**config.mk**
```make
export PLATFORM = asap7
export DESIGN_NAME = pll_freq_meter
export DESIGN_NICKNAME = d
export VERILOG_FILES = /design/src/rtl/pll_meas_pkg.sv /design/src/rtl/pll_edge_sync.sv /design/src/rtl/pll_freq_meter.sv
export SDC_FILE = /design/constraint.sdc
export NUM_CORES = 1
export LEC_CHECK = 0
export BUFFER_PORTS_ARGS = -buffer_cell BUFx2_ASAP7_75t_R
export CAP_MARGIN = 10
export CELL_PAD_IN_SITES_DETAIL_PLACEMENT = 0
export CELL_PAD_IN_SITES_GLOBAL_PLACEMENT = 1
export CORE_MARGIN = 0.5
export CORE_UTILIZATION = 48
export CORNER = TC
export CTS_CLUSTER_SIZE = 24
export DETAILED_ROUTE_END_ITERATION = 10
export HOLD_SLACK_MARGIN = 10.0
export PLACE_DENSITY = 0.82
export RECOVER_POWER = 50
export SYNTH_ARGS = -nofsm -noshare
export SYNTH_HDL_FRONTEND = slang
export SYNTH_SLANG_ARGS = --single-unit
```
**constraint.sdc**
```tcl
# times in ps, capacitances in fF
create_clock -name clk -period 814 [get_ports clk]
set_input_delay 162.8 -clock clk [delete_from_list [all_inputs] [get_ports clk]]
set_output_delay 162.8 -clock clk [all_outputs]
set_load 2 [all_outputs]
```
**src/rtl/pll_meas_pkg.sv**
```systemverilog
// Shared constants for the PLL frequency meter: FSM state codes, default widths
// and the edge-detector flush length derived from the synchroniser depth.
package pll_meas_pkg;

  localparam logic [1:0] ST_IDLE = 2'd0;
  localparam logic [1:0] ST_ARM  = 2'd1;
  localparam logic [1:0] ST_GATE = 2'd2;
  localparam logic [1:0] ST_DONE = 2'd3;

  localparam int DEF_NCH         = 4;
  localparam int DEF_GATE_W      = 16;
  localparam int DEF_CNT_W       = 16;
  localparam int DEF_SYNC_STAGES = 2;

  // Cycles spent in ARM so the synchroniser and edge history hold only fresh samples.
  function automatic int arm_len(input int sync_stages);
    return sync_stages + 1;
  endfunction

  localparam int DEF_ARM_LEN = arm_len(DEF_SYNC_STAGES);

endpackage

```
**src/rtl/pll_edge_sync.sv**
```systemverilog
// Multi-flop synchroniser for one asynchronous bit plus a rising-edge detector
// on the synchronised level (one-cycle pulse per low-to-high transition).
module pll_edge_sync #(
  parameter int SYNC_STAGES = 2
) (
  input  logic clk,
  input  logic rst_n,
  input  logic i_async,
  output logic o_level,
  output logic o_rise
);

  logic [SYNC_STAGES-1:0] r_sync;
  logic                   r_prev;

  always_ff @(posedge clk) begin
    if (!rst_n) begin
      r_sync <= '0;
      r_prev <= 1'b0;
    end else begin
      r_sync <= {r_sync[SYNC_STAGES-2:0], i_async};
      r_prev <= r_sync[SYNC_STAGES-1];
    end
  end

  assign o_level = r_sync[SYNC_STAGES-1];
  assign o_rise  = r_sync[SYNC_STAGES-1] & ~r_prev;

endmodule

```
**src/rtl/pll_freq_meter.sv**
```systemverilog
// Gated rising-edge counter for one of NCH asynchronous PLL clocks, with saturation
// and lock-tolerance flags. ADC_ACC_EN adds adc_in/adc_ones (ADC ones count per gate).
module pll_freq_meter
  import pll_meas_pkg::*;
#(
  parameter int NCH         = DEF_NCH,
  parameter int GATE_W      = DEF_GATE_W,
  parameter int CNT_W       = DEF_CNT_W,
  parameter int SYNC_STAGES = DEF_SYNC_STAGES,
  localparam int SEL_W      = (NCH > 1) ? $clog2(NCH) : 1
) (
  input  logic              clk,
  input  logic              rst_n,
  input  logic [NCH-1:0]    meas_in,
  input  logic [SEL_W-1:0]  sel,
  input  logic [GATE_W-1:0] gate_len,
  input  logic              start,
  input  logic [CNT_W-1:0]  expect_cnt,
  input  logic [7:0]        tol,
  output logic              busy,
  output logic              done,
  output logic [CNT_W-1:0]  count,
  output logic              ovf,
  output logic              lock
`ifdef ADC_ACC_EN
  ,
  input  logic              adc_in,
  output logic [GATE_W-1:0] adc_ones
`endif
);

  localparam int              ARM_W    = 8;
  localparam logic [ARM_W-1:0] ARM_LOAD = ARM_W'(arm_len(SYNC_STAGES) - 1);

  logic [NCH-1:0] w_level;
  logic [NCH-1:0] w_rise;

  for (genvar gi = 0; gi < NCH; gi++) begin : g_ch_sync
    pll_edge_sync #(.SYNC_STAGES(SYNC_STAGES)) u_sync (
      .clk     (clk),
      .rst_n   (rst_n),
      .i_async (meas_in[gi]),
      .o_level (w_level[gi]),
      .o_rise  (w_rise[gi])
    );
  end

  logic [1:0]        r_state;
  logic [SEL_W-1:0]  r_sel;
  logic [GATE_W-1:0] r_gate_len;
  logic [GATE_W-1:0] r_gate;
  logic [CNT_W-1:0]  r_expect;
  logic [7:0]        r_tol;
  logic [ARM_W-1:0]  r_arm;
  logic [CNT_W-1:0]  r_cnt;
  logic              r_ovf_int;
  logic              r_busy;
  logic              r_done;
  logic [CNT_W-1:0]  r_count;
  logic              r_ovf;
  logic              r_lock;

  logic              w_rise_sel;
  logic [CNT_W-1:0]  w_cnt_step;
  logic              w_ovf_step;
  logic              w_publish;
  logic [CNT_W-1:0]  w_fin_cnt;
  logic              w_fin_ovf;
  logic [CNT_W-1:0]  w_fin_exp;
  logic [7:0]        w_fin_tol;
  logic [CNT_W:0]    w_diff;
  logic [CNT_W:0]    w_abs;
  logic              w_fin_lock;
  logic              w_unused;

  assign w_rise_sel = w_rise[r_sel];

  always_comb begin
    w_cnt_step = r_cnt;
    w_ovf_step = r_ovf_int;
    if (w_rise_sel) begin
      if (&r_cnt) w_ovf_step = 1'b1;
      else        w_cnt_step = r_cnt + CNT_W'(1);
    end
  end

  assign w_publish = ((r_state == ST_IDLE) && start && (gate_len == '0)) ||
                     ((r_state == ST_GATE) && (r_gate == GATE_W'(1)));

  // A zero-length gate publishes straight from the start inputs, before capture lands.
  always_comb begin
    w_fin_cnt = w_cnt_step;
    w_fin_ovf = w_ovf_step;
    w_fin_exp = r_expect;
    w_fin_tol = r_tol;
    if (r_state == ST_IDLE) begin
      w_fin_cnt = '0;
      w_fin_ovf = 1'b0;
      w_fin_exp = expect_cnt;
      w_fin_tol = tol;
    end
  end

  assign w_diff     = {1'b0, w_fin_cnt} - {1'b0, w_fin_exp};
  assign w_abs      = w_diff[CNT_W] ? -w_diff : w_diff;
  assign w_fin_lock = !w_fin_ovf && (w_abs <= {{(CNT_W-7){1'b0}}, w_fin_tol});

`ifdef ADC_ACC_EN
  logic              w_adc_level;
  logic              w_adc_rise;
  logic [GATE_W-1:0] r_adc_acc;
  logic [GATE_W-1:0] r_adc_ones;
  logic [GATE_W-1:0] w_fin_adc;

  pll_edge_sync #(.SYNC_STAGES(SYNC_STAGES)) u_adc_sync (
    .clk     (clk),
    .rst_n   (rst_n),
    .i_async (adc_in),
    .o_level (w_adc_level),
    .o_rise  (w_adc_rise)
  );

  assign w_fin_adc = (r_state == ST_GATE) ? r_adc_acc + GATE_W'(w_adc_level) : '0;

  always_ff @(posedge clk) begin
    if (!rst_n) begin
      r_adc_acc  <= '0;
      r_adc_ones <= '0;
    end else begin
      if (r_state == ST_IDLE && start) r_adc_acc <= '0;
      else if (r_state == ST_GATE)     r_adc_acc <= r_adc_acc + GATE_W'(w_adc_level);
      if (w_publish) r_adc_ones <= w_fin_adc;
    end
  end

  assign adc_ones = r_adc_ones;
  assign w_unused = &{1'b0, w_level, w_adc_rise};
`else
  assign w_unused = &{1'b0, w_level};
`endif

  always_ff @(posedge clk) begin
    if (!rst_n) begin
      r_state    <= ST_IDLE;
      r_sel      <= '0;
      r_gate_len <= '0;
      r_gate     <= '0;
      r_expect   <= '0;
      r_tol      <= '0;
      r_arm      <= '0;
      r_cnt      <= '0;
      r_ovf_int  <= 1'b0;
      r_busy     <= 1'b0;
      r_done     <= 1'b0;
      r_count    <= '0;
      r_ovf      <= 1'b0;
      r_lock     <= 1'b0;
    end else begin
      r_done <= 1'b0;
      case (r_state)
        ST_IDLE: begin
          if (start) begin
            r_sel      <= sel;
            r_gate_len <= gate_len;
            r_expect   <= expect_cnt;
            r_tol      <= tol;
            r_busy     <= 1'b1;
            r_cnt      <= '0;
            r_ovf_int  <= 1'b0;
            r_arm      <= ARM_LOAD;
            r_state    <= (gate_len == '0) ? ST_DONE : ST_ARM;
          end
        end
        ST_ARM: begin
          if (r_arm == '0) begin
            r_state <= ST_GATE;
            r_gate  <= r_gate_len;
          end else begin
            r_arm <= r_arm - ARM_W'(1);
          end
        end
        ST_GATE: begin
          r_cnt     <= w_cnt_step;
          r_ovf_int <= w_ovf_step;
          r_gate    <= r_gate - GATE_W'(1);
          if (r_gate == GATE_W'(1)) r_state <= ST_DONE;
        end
        default: begin
          r_state <= ST_IDLE;
          r_busy  <= 1'b0;
        end
      endcase
      if (w_publish) begin
        r_done  <= 1'b1;
        r_count <= w_fin_cnt;
        r_ovf   <= w_fin_ovf;
        r_lock  <= w_fin_lock;
      end
    end
  end

  assign busy  = r_busy;
  assign done  = r_done;
  assign count = r_count;
  assign ovf   = r_ovf;
  assign lock  = r_lock;

endmodule

```
==> results.ini, run 1 <==
[status]
outcome=finished, final reports clean

[global_route]
grt_pass1_wl_um=4070
track_usage=0.112
grt_overflow=0
grt_max_degree=61
grt_pass1_vias=8271

[worst_setup_path]
cp_num_buf_inv=2
end_kind=flip-flop
cpLargestDelayFamily=simple AND/OR/NAND/NOR gates
worstSetupPathType=reg -> reg
cp.required_ps=883
slowest_delay_ps=79
start_kind=flip-flop
arrival_ps=841
slowest_stage=DFFHQNx1
critPathMaxFanout=12
path_cells=OR5x1 > NOR2x1 > AND2x2 > OA21x2 > OR3x1 > INVx1 > FAx1 > INVx1 > AND4x1 > OA31x2 > XNOR2x2 > OR4x1 > OR3x1 > OR4x1 > OA31x2 > XNOR2x2 > AND4x1 > OA21x2 > AO21x2

[cells_and_area]
fin_cells=1154
fillers=1316
drive_gt1_frac=0.367
seq_area_um2=34.1
multiInputGateArea_um2=76.3
num-nets-final=1075
area_growth_pct=9.81
diodes=0

[clocking]
postCtsHoldBufs=0
clock_sinks=117
cts.clk_slew.worst_paths_ps=18
cts-resized-gates=0
cts_buffers=17
cts_buffer_depth=2
cts_setup_buffers=0
cts_tree=done
htree_num_levels=4
clock_latency_ps=87
cts_root_buf=BUFx4

[die]
io_pins=69
die_y_um=16.8
die_w_um=16.8
rows=58
core_um2=246
initial_core_util=0.484
die_area_um2=281

[place]
dp_cells=1122
gp_congestion=0.572
numPortBuffers=68
hpwlAfterDp_um=1910

[synthesis]
synth_cells=989
synth_ff_type=DFFHQNx1
syn-mean-instance-area_um2=0.121
synth_seq_cells=117
synth_fp_nets=1039
seq_area_frac_synth=0.286
synth.cell_area_um2=119
async_reset_ff_frac=0
yosys.cell_types.count=44
ys_warn_count=1

[hold_path]
hold_class=reg -> reg

[power_and_ir_drop]
ir_drop_uv=2880
pwr_density_cell_mw_per_mm2=7230
leakagePower_nw=116

[drt]
via_per_inst=7.91
drt-m2-wl_um=1050
dr.pass1.iters=3
ant_nets=0
wl_m4_um=212
wl_um=2610
routedWlPerCell_um=2.26
drc=0
wl_m3_um=1290
drt_iter0_drc=200
vias=9125

[timing]
slew_viol_final=0
setup_violations=0
finalHoldViolCount=0
rsz0062_at_grt=no
slew_headroom=0.131
max_clock_freq_mhz=1300
finalCriticalPeriod_ps=772
fin_setup_tns_ps=0
worst_slew_pin_slew_ps=278
timing.final.crit_share=0.948
skew_ps=9.35

[run]
maxCapViolations=0

==> layout by cell type (no fill, tap or decap), types with 12 or more instances in the layout <==
| master | instances |
|---|---|
| BUFx10 | 16 |
| OR3x1 | 40 |
| AND4x1 | 27 |
| OR4x1 | 29 |
| OA21x2 | 56 |
| AND2x2 | 70 |
| OR2x2 | 26 |
| NAND2x1 | 69 |
| INVx1 | 88 |
| AO32x1 | 17 |
| AOI211x1 | 12 |
| NOR2x1 | 49 |
| DFFHQNx1 | 117 |
| XNOR2x2 | 18 |
| BUFx2 | 73 |
| AO21x1 | 72 |
| AND3x1 | 61 |
| OA211x2 | 59 |
| OAI21x1 | 15 |
| AOI21x1 | 23 |
==> synthesized netlist by cell type (8+ instances only) <==
cell / n / area, um2
OAI21x1: 15 / 1.75
NAND2x1: 69 / 6.04
AND5x1: 9 / 1.05
AOI21x1: 23 / 2.68
INVx1: 88 / 3.85
OR3x1: 40 / 3.50
AND4x1: 27 / 2.76
AND2x2: 70 / 6.12
OR4x1: 29 / 2.96
OA21x2: 56 / 5.72
AOI211x1: 12 / 2.10
AO31x2: 11 / 2.57
AND3x1: 61 / 5.34
AO32x1: 17 / 1.98
OR2x2: 26 / 2.27
AO21x1: 72 / 6.30
MAJx2: 8 / 1.05
OA211x2: 59 / 6.88
DFFHQNx1: 117 / 34.1
BUFx2: 54 / 3.94
XNOR2x2: 18 / 2.89
NOR2x1: 48 / 4.20
==> cell families (layout without fill, tap and decap cells) <==
kind of cell             count (synthesis)  in the layout  share of synthesized area
buffers and inverters                  151            200                     0.0736
AND/OR/NAND/NOR                        397            397                      0.309
AO/OA/AOI/OAI                          290            290                      0.287
XOR/XNOR                                25             25                     0.0338
adder cells (fa/ha/maj)                  9              9                     0.0105
flip-flops                             117            117                      0.286
==> worst register-to-register path, stage delays in order (launching register included) <==
cell      delay [ps]
DFFHQNx1          79
OR5x1             58
NOR2x1            62
AND2x2            52
OA21x2            32
OR3x1             37
INVx1             17
FAx1              19
INVx1             19
AND4x1            34
OA31x2            31
XNOR2x2           38
OR4x1             64
OR3x1             46
OR4x1             45
OA31x2            27
XNOR2x2           29
AND4x1            30
OA21x2            22
AO21x2            19
==> power breakdown <==
| group | internal [mW] | switching (mW) |
|---|---|---|
| clock | 0.124 | 0.0930 |
| sequential | 0.220 | 0.0271 |
| combinational | 0.233 | 0.249 |
==> per-stage QoR <==
step                area, um2  power (mW)  setup WS [ps]  hold WS (ps)  utilization
finish                    131       0.946           42.1          49.0        0.532
global route              131       0.977           22.8          50.4        0.532
CTS                       131       0.947           67.7          49.6        0.533
detailed placement        124       0.733           68.9          49.7        0.503
global placement          124       0.730           76.0          49.1        0.503
floorplan                 119       0.688            116          48.9            -
==> layer usage <==
layer | GRT usage | vias up | share of wire
M1 | - | 3611 | -
M2 | 0.273 | 4974 | 0.40
M3 | 0.225 | 465 | 0.49
M4 | 0.0230 | 75 | 0.081
M5 | 0.0239 | 0 | 0.022
M6 | 0 | 0 | 0
M7 | 0 | - | 0
==> registers in the layout (all words and copies together) (netlist names) <==
signal	count
lock	1
r_ovf_int	1
r_cnt	16
r_gate	16
r_arm	8
done	1
ovf	1
busy	1
r_tol	8
r_gate_len	16
g_ch_sync.u_sync.r_prev	4
r_sel	2
count	16
g_ch_sync.u_sync.r_sync	8
r_state	2
r_expect	16
==> area by class of cell <==
class,count,share of cell area
Clock inverter,12,0.0225
Sequential cell,117,0.261
Inverter,88,0.0294
Tap cell,116,0.0258
Clock buffer,20,0.0333
Multi-Input combinational cell,721,0.583
Timing Repair Buffer,80,0.0458
==> worst paths after layout <==
| check | start | end | slack [ps] | depth (start not counted) |
|---|---|---|---|---|
| hold / removal | g_ch_sync[0].u_sync.r_sync[0]$_SDFF_PN0_ | g_ch_sync[0].u_sync.r_sync[1]$_SDFF_PN0_ | 49 | 1 |
| setup reg to reg | r_cnt[3]$_SDFFE_PN0P_ | lock$_SDFFE_PN0P_ | 42 | 19 |
| setup / recovery | r_cnt[3]$_SDFFE_PN0P_ | lock$_SDFFE_PN0P_ | 42 | 19 |
| hold reg to reg | g_ch_sync[0].u_sync.r_sync[0]$_SDFF_PN0_ | g_ch_sync[0].u_sync.r_sync[1]$_SDFF_PN0_ | 49 | 1 |
(Power assumes the default switching activity.)
==> run 2, diff against run 1 <==
--- a/config.mk
+++ b/config.mk
@@ -17,6 +17,8 @@
 export HOLD_SLACK_MARGIN = 10.0
 export PLACE_DENSITY = 0.82
 export RECOVER_POWER = 50
+export REMOVE_ABC_BUFFERS = 1
+export SETUP_SLACK_MARGIN = 10.0
 export SYNTH_ARGS = -nofsm -noshare
 export SYNTH_HDL_FRONTEND = slang
 export SYNTH_SLANG_ARGS = --single-unit
==> run 2 against run 1 <==
Critical endpoint unchanged. Die area did not move. Routed wire length fell by 7.0%. Total power fell by 2.4%. The flow now finishes with violations (max-slew violations). Critical path type unchanged. Cell count fell by 0.17%. Largest power group unchanged. Worst setup slack gained 17 ps. Cell area decreased by 1.1%. Largest cell class unchanged.
==> results.ini, run 2 (synthesized netlist as in run 1, its figures left out) <==
[status]
outcome=complete, but fails checks
violations=max-slew violations

[drt]
drt-m2-wl_um=1040
wl_m4_um=185
dr.pass1.iters=4
ant_nets=0
drt_iter0_drc=244
wl_um=2420
via_per_inst=7.84
drc=0
routedWlPerCell_um=2.10
vias=9036
wl_m3_um=1160

[die]
die_w_um=16.8
rows=58
io_pins=69
die_y_um=16.8
initial_core_util=0.484
die_area_um2=281
core_um2=246

[global_route]
grt_pass1_wl_um=3920
grt_overflow=0
grt_pass1_vias=8060
track_usage=0.106
grt_max_degree=106

[timing]
max_clock_freq_mhz=1320
slew_viol_final=106
worst_slew_pin_slew_ps=346
setup_violations=0
finalHoldViolCount=0
rsz0062_at_grt=no
slew_headroom=-0.0819
skew_ps=9.52
timing.final.crit_share=0.928
finalCriticalPeriod_ps=755
fin_setup_tns_ps=0

[cells_and_area]
fin_cells=1152
drive_gt1_frac=0.367
fin_util=0.526
final_cell_mix=DFFHQNx1, INVx1, BUFx2
final_common_cell=DFFHQNx1
num-nets-final=1073
fin_area_um2=129
area_growth_pct=8.60
diodes=0

[hold_path]
hold_class=reg -> reg

[worst_setup_path]
arrival_ps=824
worstSetupPathType=reg -> reg
slowest_stage=DFFHQNx1
slowest_delay_ps=80
end_kind=flip-flop
critPathMaxFanout=12
cp.required_ps=883
start_kind=flip-flop
path_cells=OR5x1 > NOR2x2 > NAND2x2 > AND3x1 > OR3x1 > INVx1 > FAx1 > INVx1 > AND4x1 > OA31x2 > XNOR2x2 > OR4x1 > OR3x1 > OR4x1 > OA31x2 > XNOR2x2 > AND4x1 > OA21x2 > AO21x2

[clocking]
htree_num_levels=4
cts_buffer_depth=2
cts.clk_slew.worst_paths_ps=17
clock_latency_ps=88
cts-resized-gates=0
postCtsHoldBufs=0
cts_tree=done
cts_setup_buffers=0
cts_buffers=17
clock_sinks=117
cts_root_buf=BUFx4

[power_and_ir_drop]
leakagePower_nw=115
pwr_density_cell_mw_per_mm2=7130
ir_drop_uv=2930
power.total_uw=923

[run]
maxCapViolations=0

[place]
dp_cells=1120
numPortBuffers=68
hpwlAfterDp_um=1710
gp_congestion=0.551
placed_cell_area_um2=124

run 2: worst max-delay path: cells and delay by family, from the launching register on:
| family | cells | cell delay, ps |
|---|---|---|
| AND/OR/NAND/NOR | 10 | 425 |
| AO/OA/AOI/OAI | 4 | 100 |
| flip-flops | 1 | 80 |
| XOR/XNOR | 2 | 68 |
| buffers and inverters | 2 | 40 |
| adder cells (fa/ha/maj) | 1 | 20 |
run 2: area by class of cell:
type | count | area, um2
Clock buffer | 19 | 3.88
Fill cell | 1369 | 117
Multi-Input combinational cell | 721 | 76.3
Timing Repair Buffer | 78 | 5.89
Tap cell | 116 | 3.38
Sequential cell | 117 | 34.1
Clock inverter | 13 | 2.03
Inverter | 88 | 3.85
run 2: worst paths after layout:
| check | from | endpoint | slack, ps | depth (start not counted) |
|---|---|---|---|---|
| worst max-delay path | r_cnt[0]$_SDFFE_PN0P_ | lock$_SDFFE_PN0P_ | 59 | 19 |
| worst min-delay path | g_ch_sync[3].u_sync.r_sync[0]$_SDFF_PN0_ | g_ch_sync[3].u_sync.r_sync[1]$_SDFF_PN0_ | 49 | 1 |
| worst max register to register | r_cnt[0]$_SDFFE_PN0P_ | lock$_SDFFE_PN0P_ | 59 | 19 |
| worst min register to register | g_ch_sync[3].u_sync.r_sync[0]$_SDFF_PN0_ | g_ch_sync[3].u_sync.r_sync[1]$_SDFF_PN0_ | 49 | 1 |
run 2: through the flow:
step	setup WS, ps	hold slack (ps)
CTS	64.2	49.1
finish	59.0	48.8
global placement	77.9	48.9
detailed placement	68.8	49.2
floorplan	-16.7	48.9
global route	38.7	50.2
run 2: metal layers:
layer	global-route usage	vias up	share of wire
M1	-	3607	-
M3	0.205	469	0.48
M2	0.266	4906	0.43
M6	0	0	0
M4	0.0265	52	0.076
M5	0.0186	2	0.016
M7	0	-	0
run 2: power breakdown:
part           total, mW  internal (mW)  switching (mW)
Sequential         0.249          0.220          0.0284
Clock              0.200          0.110          0.0900
Combinational      0.475          0.231           0.244
==> run 3, diff against run 2 <==
--- a/config.mk
+++ b/config.mk
@@ -10,12 +10,12 @@
 export CELL_PAD_IN_SITES_DETAIL_PLACEMENT = 0
 export CELL_PAD_IN_SITES_GLOBAL_PLACEMENT = 1
 export CORE_MARGIN = 0.5
-export CORE_UTILIZATION = 48
+export CORE_UTILIZATION = 45
 export CORNER = TC
 export CTS_CLUSTER_SIZE = 24
 export DETAILED_ROUTE_END_ITERATION = 10
 export HOLD_SLACK_MARGIN = 10.0
-export PLACE_DENSITY = 0.82
+export PLACE_DENSITY = 0.78
 export RECOVER_POWER = 50
 export REMOVE_ABC_BUFFERS = 1
 export SETUP_SLACK_MARGIN = 10.0
==> run 3 against run 2 <==
The flow still finishes with violations (max-slew violations). Clock power grew 4%. Count of clock-buffer cells in the layout grew 1. First-iteration DRC count shrank 6.1%. Utilization shrank 2.9 points. Cell area grew 0.81%. Cell count grew 0.43%. Global-route usage shrank 0.75 points. Worst setup slack gained 2.0 ps. Sequential power is essentially flat.
==> results.ini, run 3 (synthesized netlist as in run 1, its figures left out) <==
[worst_setup_path]
path_cells=OR5x1 > NOR2x2 > AND2x2 > OA21x2 > OR3x1 > INVx1 > FAx1 > INVx1 > AND4x1 > OA31x2 > XNOR2x2 > OR4x1 > OR3x1 > OR4x1 > OA31x2 > XNOR2x2 > AND4x1 > OA21x2 > AO21x2
rr_worst_depth=19
start_kind=flip-flop
cp_num_buf_inv=2
slowest_stage=DFFHQNx1
slowest_delay_ps=79
worstSetupPathType=reg -> reg
timing.rr.start=r_cnt[3]$_SDFFE_PN0P_
critPathMaxFanout=12
cp.required_ps=884
regToRegSetupSlack_ps=61
arrival_ps=823
end_kind=flip-flop
r2r-end=lock$_SDFFE_PN0P_
cpLargestDelayFamily=simple AND/OR/NAND/NOR gates

[power_and_ir_drop]
p_int_uw=572
power_frac_clock=0.223
p_comb_frac=0.510
swShare=0.387
power.switching_uw=361
ir_drop_uv=4290
pwr_density_cell_mw_per_mm2=7150
seqPwrFrac=0.266
leakagePower_nw=115

[cells_and_area]
area_growth_pct=9.48
fin_area_um2=131
fin_util=0.497
drive_gt1_frac=0.367
fin_cells=1157
num-nets-final=1074
diodes=0
final_cell_mix=DFFHQNx1, INVx1, AO21x1, BUFx2, AND2x2
final_common_cell=DFFHQNx1

[die]
core_um2=262
die_w_um=17.3
die_area_um2=298
io_pins=69
die_y_um=17.3
rows=60
initial_core_util=0.454

[global_route]
grt_max_degree=106
grt_overflow=0
grt_pass1_wl_um=3860
track_usage=0.0983
grt_pass1_vias=7896

[hold_path]
min_to=g_ch_sync[0].u_sync.r_sync[1]$_SDFF_PN0_
min_from=g_ch_sync[0].u_sync.r_sync[0]$_SDFF_PN0_
hold_depth=1
hold_class=reg -> reg

[timing]
skew_ps=7.36
slew_viol_final=106
worst_slew_pin_slew_ps=357
setup_violations=0
max_clock_freq_mhz=1330
fin_setup_tns_ps=0
rsz0062_at_grt=no
finalCriticalPeriod_ps=753
slew_headroom=-0.115
timing.final.crit_share=0.925
finalHoldViolCount=0
holdWs_ps=47.1

[clocking]
htree_num_levels=4
postCtsHoldBufs=0
cts_buffer_depth=2
cts_buffers=17
clock_latency_ps=87
cts_root_buf=BUFx4
cts-resized-gates=0
cts_tree=done
cts.clk_slew.worst_paths_ps=16
cts_setup_buffers=0
clock_sinks=117

[drt]
drt_iter0_drc=229
dr.pass1.iters=3
wl_m3_um=1200
via_per_inst=7.79
vias=9018
ant_nets=0
drt-m2-wl_um=1040
wl_um=2440
wl_m4_um=177
routedWlPerCell_um=2.11
drc=0

[place]
numPortBuffers=68
placed_cell_area_um2=124
gp_congestion=0.556
dp_cells=1125
hpwlAfterDp_um=1720

[status]
violations=max-slew violations
outcome=complete, but fails checks

[run]
maxCapViolations=0

[run 3: power by group through the flow]
stage / Combinational [mW] / Sequential (mW) / Clock (mW)
global placement: 0.474 / 0.254 / 0
CTS: 0.476 / 0.249 / 0.211
detailed placement: 0.475 / 0.254 / 0
global route: 0.498 / 0.250 / 0.217
floorplan: 0.423 / 0.252 / 0
finish: 0.476 / 0.249 / 0.208
[run 3: layer usage]
| metal | up-vias | global-route usage | part of all wire |
|---|---|---|---|
| M7 | - | 0 | 0 |
| M1 | 3609 | - | - |
| M2 | 4938 | 0.247 | 0.42 |
| M3 | 423 | 0.194 | 0.49 |
| M5 | 0 | 0.0182 | 0.013 |
| M6 | 0 | 0 | 0 |
| M4 | 48 | 0.0202 | 0.073 |
[run 3: area by class of cell]
cell class                 instances  area (um2)
multi-input combinational        721        76.3
inverter                          88        3.85
tap                              120        3.50
fill                            1357         132
clock inverter                    12        2.48
timing repair buffer              79        5.93
clock buffer                      20        4.32
sequential                       117        34.1
[run 3: worst max path at each step]
stage | slack [ps] | end | start | cells after the start
finish | 61 | lock$_SDFFE_PN0P_ | r_cnt[3]$_SDFFE_PN0P_ | 19
floorplan | -17 | lock$_SDFFE_PN0P_ | r_state[0]$_SDFFE_PN0P_ | 17
global route | 37 | lock$_SDFFE_PN0P_ | r_cnt[3]$_SDFFE_PN0P_ | 19
CTS | 64 | lock$_SDFFE_PN0P_ | r_cnt[3]$_SDFFE_PN0P_ | 19
global placement | 76 | lock$_SDFFE_PN0P_ | r_cnt[3]$_SDFFE_PN0P_ | 19
detailed placement | 68 | lock$_SDFFE_PN0P_ | r_cnt[3]$_SDFFE_PN0P_ | 19
[run 3: per-stage QoR]
step                worst slack (ps)  power, mW
detailed placement              68.0      0.729
finish                          61.0      0.933
global placement                75.8      0.728
floorplan                      -16.7      0.675
global route                    37.5      0.965
CTS                             64.2      0.936
